`config.mk`:
```
export PLATFORM = ihp-sg13g2
export DESIGN_NAME = mem_stage_hs
export DESIGN_NICKNAME = d
export VERILOG_FILES = /design/src/rtl/mem_stage_pkg.sv /design/src/rtl/ld_align.sv /design/src/rtl/mem_stage_hs.sv
export SDC_FILE = /design/constraint.sdc
export NUM_CORES = 1
export LEC_CHECK = 0
export BUFFER_PORTS_ARGS = -buffer_cell sg13g2_buf_2
export CORE_ASPECT_RATIO = 0.9
export CORE_MARGIN = 22
export CORE_UTILIZATION = 50
export CTS_CLUSTER_DIAMETER = 200
export DETAILED_ROUTE_END_ITERATION = 8
export PLACE_DENSITY = 0.76
export SYNTH_ARGS = -nofsm -noshare
export SYNTH_HDL_FRONTEND = slang
export SYNTH_SLANG_ARGS = --single-unit
```
`constraint.sdc`:
```
create_clock -name clk -period 2.8 [get_ports clk]
set_clock_uncertainty 0.05 [all_clocks]
set_input_delay 0.42 -clock clk [delete_from_list [all_inputs] [get_ports clk]]
set_output_delay 0.42 -clock clk [all_outputs]
set_load 0.02 [all_outputs]
```
`src/rtl/mem_stage_pkg.sv`:
```
// mem_stage_pkg: shared load-op codes, FSM states and widths
// for the MEM pipeline stage.
package mem_stage_pkg;

  localparam int DATA_W = 32;

  typedef enum logic [2:0] {
    LD_NONE = 3'd0,
    LB      = 3'd1,
    LBU     = 3'd2,
    LH      = 3'd3,
    LHU     = 3'd4,
    LW      = 3'd5,
    LWL     = 3'd6,
    LWR     = 3'd7
  } ld_op_e;

  typedef enum logic [1:0] {
    EMPTY = 2'd0,
    WAIT  = 2'd1,
    FULL  = 2'd2
  } state_e;

endpackage

```
`src/rtl/ld_align.sv`:
```
// ld_align: combinational load alignment and extension,
// producing the final value and a per-byte regfile write mask.
module ld_align
  import mem_stage_pkg::*;
(
  input  logic [2:0]        ld_op,
  input  logic [1:0]        addr,
  input  logic [DATA_W-1:0] raw,
  output logic [DATA_W-1:0] value,
  output logic [3:0]        wen
);

  logic [7:0]  b;
  logic [15:0] h;

  // Select the addressed byte/half, then extend or merge by load type.
  always_comb begin
    unique case (addr)
      2'd0:    b = raw[7:0];
      2'd1:    b = raw[15:8];
      2'd2:    b = raw[23:16];
      default: b = raw[31:24];
    endcase
    h = addr[1] ? raw[31:16] : raw[15:0];
    value = raw;
    wen = 4'b1111;
    unique case (ld_op)
      LB:  value = {{24{b[7]}}, b};
      LBU: value = {24'b0, b};
      LH, LHU: begin
        if (addr[0]) begin
          value = '0;
          wen = 4'b0000;
        end else if (ld_op == LH) begin
          value = {{16{h[15]}}, h};
        end else begin
          value = {16'b0, h};
        end
      end
      LWL: begin
        unique case (addr)
          2'd0: begin
            value = {raw[7:0], 24'b0};
            wen = 4'b1000;
          end
          2'd1: begin
            value = {raw[15:0], 16'b0};
            wen = 4'b1100;
          end
          2'd2: begin
            value = {raw[23:0], 8'b0};
            wen = 4'b1110;
          end
          default: value = raw;
        endcase
      end
      LWR: begin
        unique case (addr)
          2'd1: begin
            value = {8'b0, raw[31:8]};
            wen = 4'b0111;
          end
          2'd2: begin
            value = {16'b0, raw[31:16]};
            wen = 4'b0011;
          end
          2'd3: begin
            value = {24'b0, raw[31:24]};
            wen = 4'b0001;
          end
          default: value = raw;
        endcase
      end
      default: value = raw;
    endcase
  end

endmodule

```
`src/rtl/mem_stage_hs.sv`:
```
// mem_stage_hs: valid/allowin MEM stage waiting on load data.
// Define MEM_STAGE_FLUSH_EN for flush and stale-response cancel.
module mem_stage_hs
  import mem_stage_pkg::*;
#(
  parameter int unsigned DEST_W   = 5,
  parameter int unsigned WB_OP_W  = 3,
  parameter logic [31:0] PC_RESET = 32'hbfc00000,
  parameter int unsigned CANCEL_W = 2
) (
  input  logic               clk,
  input  logic               reset,
`ifdef MEM_STAGE_FLUSH_EN
  input  logic               flush,
`endif
  input  logic               exe_valid,
  output logic               mem_allowin,
  input  logic [2:0]         exe_ld_op,
  input  logic [WB_OP_W-1:0] exe_wb_op,
  input  logic [DEST_W-1:0]  exe_dest,
  input  logic [31:0]        exe_value,
  input  logic [31:0]        exe_pc,
  input  logic               data_rvalid,
  input  logic [31:0]        data_rdata,
  input  logic               wb_allowin,
  output logic               mem_valid,
  output logic               mem_ready_go,
  output logic [WB_OP_W-1:0] mem_wb_op,
  output logic [DEST_W-1:0]  mem_dest,
  output logic [31:0]        mem_value,
  output logic [3:0]         mem_wen,
  output logic [31:0]        mem_pc
);

  state_e              state_q, state_d;
  logic [2:0]          ld_op_q, ld_op_d;
  logic [WB_OP_W-1:0]  wb_op_q, wb_op_d;
  logic [DEST_W-1:0]   dest_q, dest_d;
  logic [DATA_W-1:0]   value_q, value_d;
  logic [DATA_W-1:0]   pc_q, pc_d;
  logic [DATA_W-1:0]   buf_q, buf_d;
  logic                buf_vld_q, buf_vld_d;
  logic                flush_w, drop;
  logic                rvalid_hit, handoff, accept;
  logic [DATA_W-1:0]   raw, al_value;
  logic [3:0]          al_wen;

`ifdef MEM_STAGE_FLUSH_EN
  logic [CANCEL_W-1:0] cancel_q, cancel_d;
  logic                cancel_inc;

  assign flush_w = flush;
  assign drop = data_rvalid && (cancel_q != '0);
`else
  logic [CANCEL_W-1:0] cancel_unused;

  assign cancel_unused = '0;
  assign flush_w = 1'b0;
  assign drop = 1'b0;
`endif

  assign rvalid_hit = data_rvalid && !drop
                   && (state_q == WAIT);
  assign mem_valid = (state_q != EMPTY);
  assign mem_ready_go = (state_q == FULL) || rvalid_hit;
  assign handoff = mem_ready_go && wb_allowin;
  assign mem_allowin = !mem_valid || handoff;
  assign accept = exe_valid && mem_allowin && !flush_w;

  assign raw = (ld_op_q == LD_NONE) ? value_q
             : buf_vld_q ? buf_q : data_rdata;

  ld_align u_align (
    .ld_op (ld_op_q),
    .addr  (value_q[1:0]),
    .raw   (raw),
    .value (al_value),
    .wen   (al_wen)
  );

  assign mem_value = mem_valid ? al_value : '0;
  assign mem_wen = mem_valid ? al_wen : 4'b0000;
  assign mem_wb_op = wb_op_q;
  assign mem_dest = dest_q;
  assign mem_pc = pc_q;

  // Next-state: capture data, hand off, accept; flush wins.
  always_comb begin
    state_d = state_q;
    ld_op_d = ld_op_q;
    wb_op_d = wb_op_q;
    dest_d = dest_q;
    value_d = value_q;
    pc_d = pc_q;
    buf_d = buf_q;
    buf_vld_d = buf_vld_q;
    if (rvalid_hit) begin
      state_d = FULL;
      buf_d = data_rdata;
      buf_vld_d = 1'b1;
    end
    if (handoff) begin
      state_d = EMPTY;
      buf_vld_d = 1'b0;
    end
    if (accept) begin
      if (exe_ld_op != LD_NONE) state_d = WAIT;
      else state_d = FULL;
      ld_op_d = exe_ld_op;
      wb_op_d = exe_wb_op;
      dest_d = exe_dest;
      value_d = exe_value;
      pc_d = exe_pc;
      buf_vld_d = 1'b0;
    end
    if (flush_w) begin
      state_d = EMPTY;
      buf_vld_d = 1'b0;
    end
  end

  // Stage registers with synchronous reset.
  always_ff @(posedge clk) begin
    if (reset) begin
      state_q <= EMPTY;
      ld_op_q <= '0;
      wb_op_q <= '0;
      dest_q <= '0;
      value_q <= '0;
      pc_q <= PC_RESET;
      buf_q <= '0;
      buf_vld_q <= 1'b0;
    end else begin
      state_q <= state_d;
      ld_op_q <= ld_op_d;
      wb_op_q <= wb_op_d;
      dest_q <= dest_d;
      value_q <= value_d;
      pc_q <= pc_d;
      buf_q <= buf_d;
      buf_vld_q <= buf_vld_d;
    end
  end

`ifdef MEM_STAGE_FLUSH_EN
  // Count responses still owed to loads squashed while waiting.
  always_comb begin
    cancel_inc = flush && (state_q == WAIT) && !rvalid_hit;
    cancel_d = cancel_q;
    if (drop && !cancel_inc)
      cancel_d = cancel_q - CANCEL_W'(1);
    else if (!drop && cancel_inc && (cancel_q != '1))
      cancel_d = cancel_q + CANCEL_W'(1);
  end

  // Cancel counter register.
  always_ff @(posedge clk) begin
    if (reset) cancel_q <= '0;
    else cancel_q <= cancel_d;
  end

  a_cancel_sat: assert property (@(posedge clk) disable iff (reset)
    !(cancel_inc && (cancel_q == '1)));
`endif

  a_rvalid_wait: assert property (@(posedge clk) disable iff (reset)
    data_rvalid |-> ((state_q == WAIT) || drop));

endmodule

```
== Yosys cells after proc, flatten, opt, wreduce, memory -nomap -nowiden ==
Index checks and enable logic that the tools add are counted.
Widths: inputs -> output; s select.

* Register bits after elaboration: 110
* Output and inout port bits: 79

* Equal/unequal tests: 11
* Muxes and demuxes: 19
* Reduce and logical (&&, ||, !) cells: 13

{| class="wikitable"
|+ Operators with widths
! operator !! count
|-
| $pmux 32 s3 || 2
|-
| $mux 32 || 5
|-
| $pmux 32 s5 || 1
|-
| $pmux 4 s3 || 2
|-
| $pmux 8 s3 || 1
|-
| $mux 16 || 1
|-
| $eq 3x3->1 const B || 3
|-
| $pmux 3 s3 || 1
|-
| $mux 2 || 4
|-
| $mux 4 || 2
|-
| $eq 2x2->1 const B || 3
|-
| $eq 3x2->1 const B || 2
|-
| $reduce_bool 3->1 || 2
|-
| $eq 2x1->1 const B || 2
|-
| $eq 3x1->1 const B || 1
|-
| $logic_and 1x1->1 || 3
|-
| $logic_not 3->1 || 1
|-
| $reduce_or 3->1 || 1
|-
| $logic_not 2->1 || 1
|-
| $logic_or 1x1->1 || 2
|-
| $reduce_bool 2->1 || 1
|-
| $reduce_or 2->1 || 1
|-
| $logic_not 1->1 || 1
|}

== Longest topological paths before layout ==
Gate-level depths: netlist of run 1.

* Depth after elaboration: 7
* Mapped depth: 10
* Gate-level depth less buffers: 6

== Hierarchy ==
A second synthesis of run 1 with hierarchy kept.

* Cell total of the unflattened synthesis: 931
* Area, all modules: 13404.0 sq um

{| class="wikitable"
|+ Modules (own cells, without submodules)
! module !! instances !! cells each !! area an instance (sq um)
|-
| mem_stage_hs || 1 || 688 || 11057.0
|-
| ld_align || 1 || 243 || 2347.0
|}

== Least setup slack after synthesis of run 1 ==
No wires, ideal clock.

* Path kind: input-to-output
* From: input data_rdata[31]
* To: output mem_value[26]
* Arrival time: 1.212 ns
* Required time: 2.330 ns
* Setup slack: 1.118 ns
* Stages on the path: 6
* Cells stage by stage: mux2_1 mux4_1 nand2_1 a21o_1 nand2b_2 nand4_1

* Word-level cells in the longest chain between the ends: 7
* Elaborated cells on any way between the ends: 8

{| class="wikitable"
|+ Ends and longest elaborated chain
! element !! line !! RTL
|-
| start, declared || mem_stage_hs.sv:24 || <nowiki>input logic [31:0] data_rdata,</nowiki>
|-
| $mux 32 * || mem_stage_hs.sv:71 || <nowiki>: buf_vld_q ? buf_q : data_rdata;</nowiki>
|-
| $mux 32 * || mem_stage_hs.sv:70 || <nowiki>assign raw = (ld_op_q == LD_NONE) ? value_q</nowiki>
|-
| $mux 16 || ld_align.sv:24 || <nowiki>h = addr[1] ? raw[31:16] : raw[15:0];</nowiki>
|-
| $mux 32 || ld_align.sv:34 || <nowiki>end else if (ld_op == LH) begin</nowiki>
|-
| $mux 32 || ld_align.sv:31 || <nowiki>if (addr[0]) begin</nowiki>
|-
| $pmux 32 s5 * || ld_align.sv:27 || <nowiki>unique case (ld_op)</nowiki>
|-
| $mux 32 * || mem_stage_hs.sv:81 || <nowiki>assign mem_value = mem_valid ? al_value : '0;</nowiki>
|-
| end, declared || mem_stage_hs.sv:30 || <nowiki>output logic [31:0] mem_value,</nowiki>
|}

Every way passes the cells marked *; elsewhere a longest branch is shown, timed or not.

== Worst setup path after layout of run 1 ==
* From: register buf_vld_q
* To: output mem_value[12]

* Word-level cells in the longest chain between the ends: 7
* Elaborated cells on any way between the ends: 10

{| class="wikitable"
|+ Ends and longest elaborated chain
! element !! line !! RTL
|-
| start, declared || mem_stage_hs.sv:42 || <nowiki>logic buf_vld_q, buf_vld_d;</nowiki>
|-
| start signal, assigned || mem_stage_hs.sv:141 || <nowiki>buf_vld_q <= buf_vld_d;</nowiki>
|-
| $mux 32 * || mem_stage_hs.sv:71 ||
|-
| $mux 32 * || mem_stage_hs.sv:70 ||
|-
| $mux 16 || ld_align.sv:24 ||
|-
| $mux 32 || ld_align.sv:34 ||
|-
| $mux 32 || ld_align.sv:31 ||
|-
| $pmux 32 s5 * || ld_align.sv:27 ||
|-
| $mux 32 * || mem_stage_hs.sv:81 ||
|}

Marked as above.

==> results of run 1 <==
worst max-delay path by stage:
stage	from	endpoint	slack (ns)	cells after the start
2_1_floorplan	data_rdata[31]	mem_value[26]	1.12	6
3_3_place_gp	buf_vld_q	mem_value[9]	0.66	9
3_5_place_dp	buf_vld_q	mem_value[12]	0.60	9
4_1_cts	buf_vld_q	mem_value[12]	0.25	9
5_1_grt	buf_vld_q	mem_value[12]	0.002	9
6_report	buf_vld_q	mem_value[12]	0.25	9
Yosys cell counts, types with 2 or more instances:
cell and n:
nor3_1 8, nand4_1 6, nor4_1 2, nor2b_1 5
nand2_1 236, dfrbpq_1 110, mux4_1 2, buf_1 29
a22oi_1 13, nor3_2 2, nand3_1 3, and3_1 10
or3_1 2, buf_4 11, nor2_2 2, a221oi_1 21
and2_1 20, nand2b_1 23, buf_8 8, or2_1 19
a21o_1 10, mux2_1 65, a21oi_1 152, buf_2 26
o21ai_1 25, inv_1 17, nor2_1 19
sequential cells by signal (all words and copies together), names as in the netlist:
| register | count |
|---|---|
| buf_q | 32 |
| buf_vld_q | 1 |
| ld_op_q | 3 |
| mem_dest | 5 |
| mem_pc | 32 |
| mem_wb_op | 3 |
| state_q | 2 |
| value_q | 32 |
kinds of logic after synthesis:
family	Yosys count	synth area share, %
and+or+nand+nor	362	23.0
AOI/OAI and AO/OA	222	17.3
DFF	110	42.4
buffers and inverters	91	6.99
muxes	68	10.0
xor gates and xnor gates	2	0.229
other	1	0.0571
tightest hold or removal path, stage by stage:
cell and delay [ns]:
buf_2 0.06, nand2_1 0.03, a21oi_1 0.05
cell type report:
| type | count | area [um^2] |
|---|---|---|
| Tie cell | 110 | 798 |
| Multi-Input combinational cell | 654 | 6420 |
| Clock inverter | 2 | 10.9 |
| Sequential cell | 110 | 5390 |
| Clock buffer | 17 | 749 |
| Timing Repair Buffer | 283 | 2400 |
| Fill cell | 1319 | 8840 |
| Inverter | 17 | 92.5 |
power groups by stage:
stage / clock network, mW / logic [mW] / registers, mW
floorplan: 0 / 0.455 / 2.29
global placement: 0 / 0.688 / 2.28
detailed placement: 0 / 0.696 / 2.29
CTS: 1.32 / 0.699 / 2.27
global route: 1.37 / 0.768 / 2.27
finish: 1.29 / 0.710 / 2.27
routing by layer:
metal,up-vias,GRT usage [%],routed length [um]
Metal5,-,0,10
Metal4,2,0.0425,1210
Metal3,220,17.3,15300
Metal2,3175,24.9,16100
Metal1,3566,-,-
metrics by stage:
step	power, mW	util, %
floorplan	2.74	-
global placement	2.97	61.1
detailed placement	2.98	61.1
CTS	4.28	64.2
global route	4.41	64.2
finish	4.27	64.2
==> flow_metrics.py, run 1 <==
metrics = {
    "routing": {
        "post_drt_wl_per_cell_um": 27.3,
        "drc": 0,
        "ant_nets": 0,
        "vias_per_cell": 5.84,
        "drt_iter0_drc": 425,
        "routed_wl_mm": 32.5,
        "firstDrtPassIters": 4,
        "vias": 6963,
    },
    "global_routing": {
        "antenna_found_initial": 0,
        "grt_remaining_overflow": 0,
        "grt_usage_pct": 10.4,
        "first_global_vias": 6993,
        "grt_max_degree": 17,
        "grt_pass1_wl_mm": 48.9,
    },
    "clock_network": {
        "cts.clk_slew.worst_paths_ns": 0.03,
        "clkSinkCount": 110,
        "cts_buffer_depth": 2,
        "cts-resized-gates": 0,
        "clock-root-buffer": "buf_8",
        "cts_buffers": 17,
        "ctsHoldBuffers": 0,
        "clock_latency_ns": 0.30,
        "cts_tree": "built",
        "htree_num_levels": 4,
        "cts_setup_buffers": 0,
    },
    "placement": {
        "dp_slack_ns": 0.599,
        "dpl-instance-area_um2": 15100,
        "place.gp.congestion": 0.578,
        "placed_cells": 1174,
        "portBuffers": 190,
        "dp_hpwl_mm": 27.3,
    },
    "sta": {
        "hold_viol": 0,
        "drv_fanout": 1,
        "worstMarginPinSlew_ns": 0.482,
        "timing.final.ws_setup_ns": 0.245,
        "fin_hold_ws_ns": 0.233,
        "max_freq_ghz": 0.391,
        "maxSlewViolCount": 0,
        "fin_crit_ns": 2.55,
        "rsz0062_at_grt": "false",
        "period_share_pct": 91.2,
        "tns_ns": 0,
        "slew_headroom_pct": 80.8,
        "finalSetupViolations": 0,
    },
    "logic_synthesis": {
        "synth_top_cell_by_area": "dfrbpq_1",
        "syn_area_um2": 12700,
        "synth.distinct_cells": 37,
        "ys_ff_latch": 110,
        "netlist_instances": 856,
        "yosys-top-cells-area": "dfrbpq_1, nand2_1, a21oi_1, mux2_1, a221oi_1",
        "avgSynthCellArea_um2": 14.8,
        "yosysTopAreaCellShare_pct": 42.4,
        "synthFlopType": "dfrbpq_1",
        "yosys_warnings": 1,
        "ys_seq_area_share_pct": 42.4,
    },
    "finish": {
        "mostFrequentLayoutCells": "nand2_1, buf_2, a21oi_1, dfrbpq_1, tiehi",
        "fin_cells": 1193,
        "antenna_cells": 0,
        "area.growth.synth_to_final_pct": 24.9,
        "final_cell_area_um2": 15900,
        "layout_commonest_cell": "nand2_1",
        "layout.nets": 1305,
        "drive_gt1_share_pct": 18.2,
    },
    "power": {
        "leakage_nw": 632,
        "clkPwrFrac_pct": 30.3,
        "seq_power_share_pct": 53.1,
        "comb_power_share_pct": 16.6,
        "p_sw_share_pct": 21.0,
        "internal_power_mw": 3.37,
        "p_sw_mw": 0.895,
        "ir_worst_vdd_v": 0.00650,
        "p_per_area_nw_per_um2": 269,
    },
    "worst_hold_path": {
        "min_from": "exe_pc[14]",
        "min_delay_path_depth": 3,
        "min_path_type": "input port to flop",
        "holdPathEnd": "mem_pc[14]",
    },
    "floorplanning": {
        "fp.dieW_um": 212,
        "die_area_um2": 41400,
        "core-area_um2": 24700,
        "ios": 191,
        "start_util_pct": 51.4,
        "num_rows": 39,
        "tap_cells": 0,
        "die_h_um": 195,
    },
    "critical_path": {
        "crit_slowest_cell": "mux2_1",
        "path_cells": "buf_1, buf_1, mux2_1, and3_1, nor2_1, nand3_1, nand3_1, a21oi_1, buf_2",
        "arrival_ns": 2.08,
        "worstPathRequired_ns": 2.33,
        "rr_startpoint": "state_q[0]",
        "crit_family": "simple AND/OR/NAND/NOR gates",
        "crit_buf_inv": 3,
        "criticalPathCategory": "flop to output port",
        "rr_endpoint": "mem_pc[3]",
        "rr_worst_depth": 8,
        "crit_fanout": 8,
        "worst_setup_path_end_kind": "output port",
        "regToRegSetupSlack_ns": 1.08,
        "max_stage_delay_ns": 0.26,
        "startpoint_type": "flop",
    },
    "outcome": {
        "violations": "max-fanout violations",
        "status": "finished with violations",
    },
    "job": {
        "drv_cap": 0,
    },
}
Power figures use the tool's default switching activity.
==> inputs of run 2 (changes only) <==
--- a/config.mk
+++ b/config.mk
@@ -11,7 +11,9 @@
 export CORE_UTILIZATION = 50
 export CTS_CLUSTER_DIAMETER = 200
 export DETAILED_ROUTE_END_ITERATION = 8
+export MAX_ROUTING_LAYER = Metal4
 export PLACE_DENSITY = 0.76
+export SETUP_SLACK_MARGIN = 0.5
 export SYNTH_ARGS = -nofsm -noshare
 export SYNTH_HDL_FRONTEND = slang
 export SYNTH_SLANG_ARGS = --single-unit
==> flow_metrics.py, run 2 (synthesis results as in run 1) <==
metrics = {
    "clock_network": {
        "cts_tree": "built",
        "clkSinkCount": 110,
        "cts.clk_slew.worst_paths_ns": 0.03,
        "clock-root-buffer": "buf_8",
        "ctsHoldBuffers": 0,
        "cts_buffer_depth": 2,
        "htree_num_levels": 4,
        "clock_latency_ns": 0.30,
        "cts_buffers": 17,
    },
    "finish": {
        "multi_input_area_um2": 6490,
        "final_cell_area_um2": 16200,
        "layout_commonest_cell": "nand2_1",
        "n_fill_cell": 1274,
        "layout.nets": 1318,
        "mostFrequentLayoutCells": "nand2_1, buf_2, a21oi_1, tiehi, dfrbpq_1",
        "register_area_um2": 5400,
        "drive_gt1_share_pct": 22.6,
        "area.growth.synth_to_final_pct": 27.6,
        "antenna_cells": 0,
    },
    "global_routing": {
        "grt_pass1_wl_mm": 49.1,
        "grt_usage_pct": 14.4,
        "grt_remaining_overflow": 0,
        "grt_max_degree": 17,
        "first_global_vias": 7071,
        "antenna_found_initial": 0,
    },
    "placement": {
        "portBuffers": 190,
        "place.gp.congestion": 0.721,
        "dp_slack_ns": 0.599,
        "dp_hpwl_mm": 27.3,
        "dpl-instance-area_um2": 15100,
    },
    "routing": {
        "wl_metal2_mm": 16.1,
        "firstDrtPassIters": 4,
        "wl_metal4_mm": 1.37,
        "vias": 7027,
        "drc": 0,
        "post_drt_wl_per_cell_um": 27.3,
        "drt_iter0_drc": 467,
        "vias_per_cell": 5.83,
        "ant_nets": 0,
        "routed_wl_mm": 32.9,
        "dr_wl_metal3_mm": 15.4,
    },
    "floorplanning": {
        "ios": 191,
        "start_util_pct": 51.4,
        "tap_cells": 0,
        "fp.dieW_um": 212,
        "core-area_um2": 24700,
        "die_area_um2": 41400,
        "num_rows": 39,
        "die_h_um": 195,
    },
    "critical_path": {
        "crit_family": "simple AND/OR/NAND/NOR gates",
        "worst_setup_path_end_kind": "output port",
        "startpoint_type": "flop",
        "crit_slowest_cell": "dfrbpq_2",
        "criticalPathCategory": "flop to output port",
        "path_cells": "buf_8, or3_1, buf_2, buf_8, mux4_1, nand2_2, a21o_2, nand2b_2, nand4_1, buf_2",
        "arrival_ns": 1.75,
        "max_stage_delay_ns": 0.20,
        "crit_fanout": 6,
        "worstPathRequired_ns": 2.33,
        "crit_buf_inv": 4,
    },
    "sta": {
        "fin_hold_ws_ns": 0.239,
        "fin_crit_ns": 2.22,
        "tns_ns": 0,
        "timing.final.ws_setup_ns": 0.577,
        "rsz0062_at_grt": "true",
        "period_share_pct": 79.4,
        "worstMarginPinSlew_ns": 0.411,
        "drv_fanout": 1,
        "hold_viol": 0,
        "maxSlewViolCount": 0,
        "max_freq_ghz": 0.450,
        "finalSetupViolations": 0,
        "slew_headroom_pct": 83.6,
    },
    "power": {
        "p_sw_mw": 0.909,
        "p_sw_share_pct": 21.1,
        "comb_power_share_pct": 17.5,
        "seq_power_share_pct": 52.6,
        "leakage_nw": 623,
        "ir_worst_vdd_v": 0.00638,
        "p_per_area_nw_per_um2": 266,
        "internal_power_mw": 3.41,
        "clkPwrFrac_pct": 30.0,
        "p_total_mw": 4.32,
    },
    "outcome": {
        "status": "finished with violations",
        "violations": "max-fanout violations",
    },
    "job": {
        "drv_cap": 0,
    },
    "worst_hold_path": {
        "min_path_type": "input port to flop",
    },
}
run 2: cell count changes in the layout (fill, tap and decap cells not counted), sizes merged:
cell  before  now
buf      300  313
run 2: cell type report:
| type | instances | share of cell area [%] |
|---|---|---|
| multi-input cells | 654 | 40.1 |
| flip-flops and latches | 110 | 33.3 |
| repair buffers | 296 | 16.4 |
| tie cells | 110 | 4.92 |
| clock buffers | 17 | 4.62 |
| inverters | 17 | 0.582 |
| clock inverters | 2 | 0.0672 |
run 2: metrics by stage:
step | utilization [%] | cells
after floorplan | - | 965
after global placement | 61.1 | 1174
after detailed placement | 61.1 | 1174
after CTS | 64.7 | 1198
after global routing | 65.6 | 1206
final | 65.6 | 1206
run 2: repair_timing:
item,4_1_cts,5_1_grt
gates resized for setup,23,43
pin swaps,6,11
setup buffers,5,8
endpoints found under the setup margin,32,31
run 2: layer usage:
metal / vias up / GRT usage (%) / share of wire [%]
Metal5: - / - / 0
Metal4: 0 / 0.213 / 4.2
Metal3: 223 / 17.4 / 47
Metal2: 3212 / 24.8 / 49
Metal1: 3592 / - / -
run 2: tightest hold or removal path, delay by kind of cell:
family / cells / cell delay (ns)
compound gates: 1 / 0.05
buf+inv: 1 / 0.06
simple gates: 1 / 0.03
run 2: path summary, 6_finish.rpt:
kind              start  depth (start not counted)  slack, ns            end
max          ld_op_q[2]                         10       0.58  mem_value[26]
min reg2reg   mem_pc[8]                          2       0.25      mem_pc[8]
max reg2reg  state_q[0]                          8       1.07      mem_pc[3]
min          exe_pc[14]                          3       0.24     mem_pc[14]
run 2: power groups by stage:
stage                     Clock (mW)  Combinational [mW]  Sequential, mW
after global placement             0               0.688            2.28
after detailed placement           0               0.696            2.29
after CTS                       1.32               0.713            2.27
after floorplan                    0               0.455            2.29
after global routing            1.37               0.812            2.27
final                           1.29               0.754            2.27
==> inputs of run 3 (changes only) <==
--- a/config.mk
+++ b/config.mk
@@ -12,7 +12,7 @@
 export CTS_CLUSTER_DIAMETER = 200
 export DETAILED_ROUTE_END_ITERATION = 8
 export MAX_ROUTING_LAYER = Metal4
-export PLACE_DENSITY = 0.76
+export PLACE_DENSITY = 0.79
 export SETUP_SLACK_MARGIN = 0.5
 export SYNTH_ARGS = -nofsm -noshare
 export SYNTH_HDL_FRONTEND = slang
==> constraint.sdc (replaced) <==
create_clock -name clk -period 1.8 [get_ports clk]
set_clock_uncertainty 0.05 [all_clocks]
set_input_delay 0.27 -clock clk [delete_from_list [all_inputs] [get_ports clk]]
set_output_delay 0.27 -clock clk [all_outputs]
set_load 0.02 [all_outputs]
==> flow_metrics.py, run 3 (synthesis results as in run 1) <==
metrics = {
    "power": {
        "leakage_nw": 563,
        "p_sw_share_pct": 21.6,
        "comb_power_share_pct": 21.0,
        "internal_power_mw": 5.53,
        "ir_worst_vdd_v": 0.0110,
        "seq_power_share_pct": 50.1,
        "clkPwrFrac_pct": 28.9,
        "p_sw_mw": 1.52,
        "p_per_area_nw_per_um2": 392,
    },
    "critical_path": {
        "crit_slowest_cell": "dfrbpq_2",
        "worstPathRequired_ns": 1.48,
        "max_stage_delay_ns": 0.20,
        "crit_fanout": 8,
        "arrival_ns": 1.72,
        "worst_setup_path_end_kind": "output port",
        "startpoint_type": "flop",
        "criticalPathCategory": "flop to output port",
        "path_cells": "buf_2, buf_8, nand3b_1, buf_2, nor3_1, buf_2, a22oi_1, o21ai_1, a21oi_1, a21oi_2, buf_8",
        "crit_top_cell": "buf_2",
    },
    "routing": {
        "ant_nets": 0,
        "drc": 0,
        "vias": 7425,
        "routed_wl_mm": 35.3,
        "drt_iter0_drc": 433,
        "post_drt_wl_per_cell_um": 27.5,
        "firstDrtPassIters": 5,
        "vias_per_cell": 5.77,
    },
    "sta": {
        "timing.final.ws_setup_ns": -0.239,
        "finalSetupViolations": 32,
        "slew_headroom_pct": 87.6,
        "hold_viol": 0,
        "drv_fanout": 1,
        "period_share_pct": 113,
        "max_freq_ghz": 0.490,
        "maxSlewViolCount": 0,
        "rsz0062_at_grt": "true",
        "fin_crit_ns": 2.04,
        "worstMarginPinSlew_ns": 0.311,
    },
    "floorplanning": {
        "tap_cells": 0,
        "die_area_um2": 41400,
        "core-area_um2": 24700,
        "ios": 191,
        "num_rows": 39,
        "fp.dieW_um": 212,
        "die_h_um": 195,
        "start_util_pct": 51.4,
    },
    "finish": {
        "area.growth.synth_to_final_pct": 41.7,
        "layout.nets": 1398,
        "final_cell_area_um2": 18000,
        "mostFrequentLayoutCells": "nand2_1, buf_2, a21oi_1, tiehi, buf_1",
        "antenna_cells": 0,
        "final_core_util_pct": 72.9,
        "layout_commonest_cell": "nand2_1",
        "drive_gt1_share_pct": 29.4,
    },
    "global_routing": {
        "grt_pass1_wl_mm": 51.4,
        "grt_remaining_overflow": 0,
        "antenna_found_initial": 0,
        "grt_max_degree": 17,
        "first_global_vias": 7390,
        "grt_usage_pct": 15.1,
    },
    "clock_network": {
        "cts_buffers": 17,
        "clock_latency_ns": 0.30,
        "clock-root-buffer": "buf_8",
        "htree_num_levels": 4,
        "cts_buffer_depth": 2,
        "clkSinkCount": 110,
        "cts.clk_slew.worst_paths_ns": 0.03,
        "ctsHoldBuffers": 0,
        "cts_tree": "built",
    },
    "outcome": {
        "violations": "max-fanout violations, negative setup slack",
        "status": "finished with violations",
    },
    "placement": {
        "place.gp.congestion": 0.722,
        "dp_hpwl_mm": 28.1,
        "portBuffers": 190,
        "dpl-instance-area_um2": 15700,
        "dp_slack_ns": 0.0513,
    },
    "worst_hold_path": {
        "min_path_type": "input port to flop",
    },
    "job": {
        "drv_cap": 0,
    },
}
-- run 3: cell count changes in the layout (fill, tap and decap cells not counted), moves of 5 or more --
cell     before  now
buf_8         7   54
buf_1        77  108
a21oi_1     144  115
a21oi_2       9   38
buf_2       207  196
buf_4         6   15
mux2_1       60   54
mux2_2        6   12
inv_1        18   13
-- run 3: area by class of cell --
type | count | area (um^2)
Clock buffer | 17 | 749
Sequential cell | 110 | 5400
Tie cell | 110 | 798
Timing Repair Buffer | 376 | 4210
Multi-Input combinational cell | 654 | 6710
Clock inverter | 2 | 10.9
Inverter | 17 | 114
Fill cell | 1127 | 6700
-- run 3: worst paths after layout --
kind	from	endpoint	slack [ns]	depth (start not counted)
max	ld_op_q[0]	mem_value[17]	-0.24	11
min reg2reg	mem_wb_op[1]	mem_wb_op[1]	0.24	2
min	exe_dest[0]	mem_dest[0]	0.09	3
max reg2reg	state_q[0]	mem_pc[18]	0.54	9
-- run 3: metrics by stage --
stage	power, mW	setup TNS, ns	hold slack (ns)	std cells
after floorplan	4.32	0	0.227	965
after global placement	4.71	0	0.236	1216
after detailed placement	4.74	0	0.240	1216
after CTS	6.94	-3.51	0.0644	1269
after global routing	7.26	-7.24	0.0670	1286
final	7.05	-4.68	0.0872	1286
-- run 3: critical path, delay by kind of cell (launching register included) --
| kind | cells | cell delay, ns |
|---|---|---|
| buffers and inverters | 5 | 0.55 |
| flip-flops | 1 | 0.20 |
| AND/OR/NAND/NOR | 2 | 0.30 |
| AO/OA/AOI/OAI | 4 | 0.37 |
-- run 3: power by group through the flow --
stage          Combinational (mW)  Sequential, mW  Clock [mW]
2_1_floorplan               0.757            3.56           0
3_3_place_gp                 1.16            3.55           0
3_5_place_dp                 1.18            3.56           0
4_1_cts                      1.34            3.53        2.07
5_1_grt                      1.58            3.54        2.15
6_report                     1.48            3.53        2.04
-- run 3: repair_timing --
item / CTS / global route
setup buffers: 34 / 17
pin swaps: 36 / 38
resized for setup: 105 / 67
setup endpoints to repair: 122 / 115
-- run 3: per-layer routing --
| metal | share of wire (%) | track usage [%] | up-vias | routed length [um] |
|---|---|---|---|---|
| Metal1 | - | - | 3749 | - |
| Metal2 | 50 | 26.8 | 3355 | 17700 |
| Metal3 | 44 | 17.5 | 321 | 15500 |
| Metal4 | 5.9 | 0.372 | 0 | 2070 |
| Metal5 | 0 | - | - | 0 |
